--- config.mk ---
export PLATFORM = ihp-sg13g2
export DESIGN_NAME = parity_err_counter
export DESIGN_NICKNAME = d
export VERILOG_FILES = /design/src/rtl/parity_err_counter.sv
export SDC_FILE = /design/constraint.sdc
export NUM_CORES = 1
export LEC_CHECK = 0
export ABC_CLOCK_PERIOD_IN_PS = 800
export BUFFER_PORTS_ARGS = -buffer_cell sg13g2_buf_2
export CAP_MARGIN = 20
export CORE_AREA = 30 30 93 96
export CTS_BUF_LIST = sg13g2_buf_4
export CTS_CLUSTER_DIAMETER = 80
export DETAILED_ROUTE_END_ITERATION = 8
export DIE_AREA = 0 0 123 126
export PLACE_DENSITY = 0.33
export SLEW_MARGIN = 20
export SYNTH_ARGS = -nofsm -noshare
export SYNTH_HDL_FRONTEND = slang
export SYNTH_SLANG_ARGS = --single-unit
--- constraint.sdc ---
create_clock -name clk -period 0.8 [get_ports clk]
set_input_delay 0.12 -clock clk [delete_from_list [all_inputs] [get_ports clk]]
set_output_delay 0.12 -clock clk [all_outputs]
set_load 0.02 [all_outputs]
--- src/rtl/parity_err_counter.sv ---
// Saturating count of errored frames; clear has priority over increment.
module parity_err_counter #(
    parameter int unsigned W = 4
) (
    input  logic         clk,
    input  logic         rst_n,
    input  logic         inc_i,
    input  logic         clr_i,
    output logic [W-1:0] count_o
);

    logic [W-1:0] count_q;
    logic [W-1:0] count_d;

    always_comb begin
        count_d = count_q;
        if (clr_i) begin
            count_d = '0;
        end else if (inc_i && (count_q != {W{1'b1}})) begin
            count_d = count_q + W'(1);
        end
    end

    always_ff @(posedge clk or negedge rst_n) begin
        if (!rst_n) begin
            count_q <= '0;
        end else begin
            count_q <= count_d;
        end
    end

    assign count_o = count_q;

endmodule

==> results.ini <==
[global_routing]
grt_pass1_wl_um = 1290
grt_usage_pct = 0.908
antenna_found_initial = 0
grt_max_degree = 7
grt_pass1_vias = 187
overflow = 0

[cells_and_area]
area_growth_pct = 33.2
final_cell_mix = buf_2, dfrbpq_1, buf_4
finalNetCount = 36
largest_reg_flops = 4
layout_commonest_cell = buf_2
diodes = 0
layout-drive-gt1-share_pct = 33.3

[drt]
wl_per_cell_um = 27.6
wl_um = 829
drc = 0
dr.first_iter.drc_count = 2
vias = 163
ant_nets = 0
vias_per_cell = 5.43
dr.pass1.iters = 3

[sta]
setup_viol = 0
period_minus_slack_ns = 0.697
finalHoldViolations = 0
finalCritPeriodShare_pct = 87.1
worst_slew_pin_slew_ns = 0.100
slew_headroom_pct = 96.0
hold_ws_ns = 0.101
drv_fanout = 0
finalSetupTns_ns = 0
setup_slack_ns = 0.103
skew_ns = 0.00184
report.final.slew_viol_count = 0
timing.fmax_mhz = 1440
rsz0062_at_grt = no

[power_and_ir_drop]
leakage_uw = 0.220
ir_drop_uv = 2490
powerDensity_nw_per_um2 = 1100
p_total_uw = 504

[floorplanning]
coreArea_um2 = 4010
placementRows = 17
pin_count = 8
dieArea_um2 = 15500
start_util_pct = 8.60
fp.dieW_um = 123
taps = 0
dieHeight_um = 126

[worst_hold_path]
worst_hold_path.num_cells = 2
min_path_type = in2reg

[critical_path]
cp-start-kind = register
critPathSlowestCell = dfrbpq_1
path_cells = buf_1, buf_2
required_ns = 0.68
ff2ff_path_depth = 3
path_class = reg2out
worstSetupEndpointType = output port
arrival_ns = 0.58
slowest_delay_ns = 0.19
cp_max_fo = 5

[clock_network]
cts_hold_buf = 0
clk_path_buf_depth = 2
cts_resized = 0
cts.reportedPaths.clkPinSlew_ns = 0.03
postCtsSetupBuffers = 0
clock_latency_ns = 0.15
cts.sinks = 4
cts_max_level = 1
cts_made_buffers = 3
cts-root-buf = buf_4
tritoncts = done

[logic_synthesis]
synth_area_um2 = 345
yosysSeqAreaShare_pct = 56.8
syn_nets = 23
ys_warn_count = 1
synth_area_per_cell_um2 = 18.1
ys_ff_latch = 4
synth.distinct_cells = 13
syn_inst = 19

[placed_design]
post-place-ws_ns = 0.143
place_congestion = 0.477
io_buffers = 7
detailed_place_hpwl_um = 713

[job]
drv_cap = 0

[run_status]
outcome = complete, no violations

==> kinds of logic after synthesis <==
kind of cell,Yosys count,synth area share (%)
buffers and inverters,1,1.58
multiplexers,1,5.26
AND/OR/NAND/NOR,11,31.1
AO/OA/AOI/OAI,2,5.26
flip-flops,4,56.8
==> metal layers <==
layer,vias to the layer above,global-route usage [%],routed length [µm],part of all wire [%]
Metal5,-,0,0,0
Metal4,0,0,0,0
Metal3,0,1.53,385,46
Metal2,69,2.18,443,53
Metal1,94,-,-,-
==> stage by stage <==
| stage | std cells | utilization (%) | cell area (µm²) |
|---|---|---|---|
| 6_report | 30 | 11.4 | 459 |
| 5_1_grt | 30 | 11.4 | 459 |
| 4_1_cts | 30 | 11.4 | 459 |
| 3_5_place_dp | 27 | 10.4 | 415 |
| 3_3_place_gp | 27 | 10.4 | 415 |
| 2_1_floorplan | 19 | - | 345 |
==> power breakdown <==
| group | internal (µW) | switching (µW) | total, µW |
|---|---|---|---|
| logic | 13.8 | 17.9 | 31.7 |
| clock network | 136 | 51.2 | 187 |
| registers | 280 | 4.62 | 285 |
| total | 430 | 73.8 | 504 |
==> worst paths after layout <==
path / startpoint / endpoint / slack, ns
hold reg to reg: count_o[0] / count_o[3] / 0.32
min in group asynchronous: rst_n / count_o[3] / 0.16
setup / recovery: count_o[0] / count_o[0] / 0.10
max in group asynchronous: rst_n / count_o[0] / 0.61
setup reg to reg: count_o[1] / count_o[2] / 0.14
hold / removal: clr_i / count_o[2] / 0.10
==> final cells by class <==
| cell class | count | area (µm²) |
|---|---|---|
| fillers | 315 | 3550 |
| flip-flops and latches | 4 | 196 |
| multi-input cells | 14 | 143 |
| repair buffers | 8 | 70.8 |
| clock buffers | 3 | 43.5 |
| inverters | 1 | 5.44 |
==> Yosys cell counts, drive strengths merged <==
cell type | n | share of area, %
dfrbpq | 4 | 57
a21oi | 2 | 5.3
nand3 | 2 | 5.3
nor3 | 2 | 5.3
and3 | 1 | 3.7
and4 | 1 | 4.2
inv | 1 | 1.6
mux2 | 1 | 5.3
nand2 | 1 | 2.1
nand2b | 1 | 2.6
nand4 | 1 | 3.2
nor2 | 1 | 2.1
nor2b | 1 | 2.6
==> critical path: cells and delay by family, from the launching register on <==
kind,cells,cell delay [ns]
buf+inv,2,0.24
flops,1,0.19
Power figures use the tool's default switching activity.
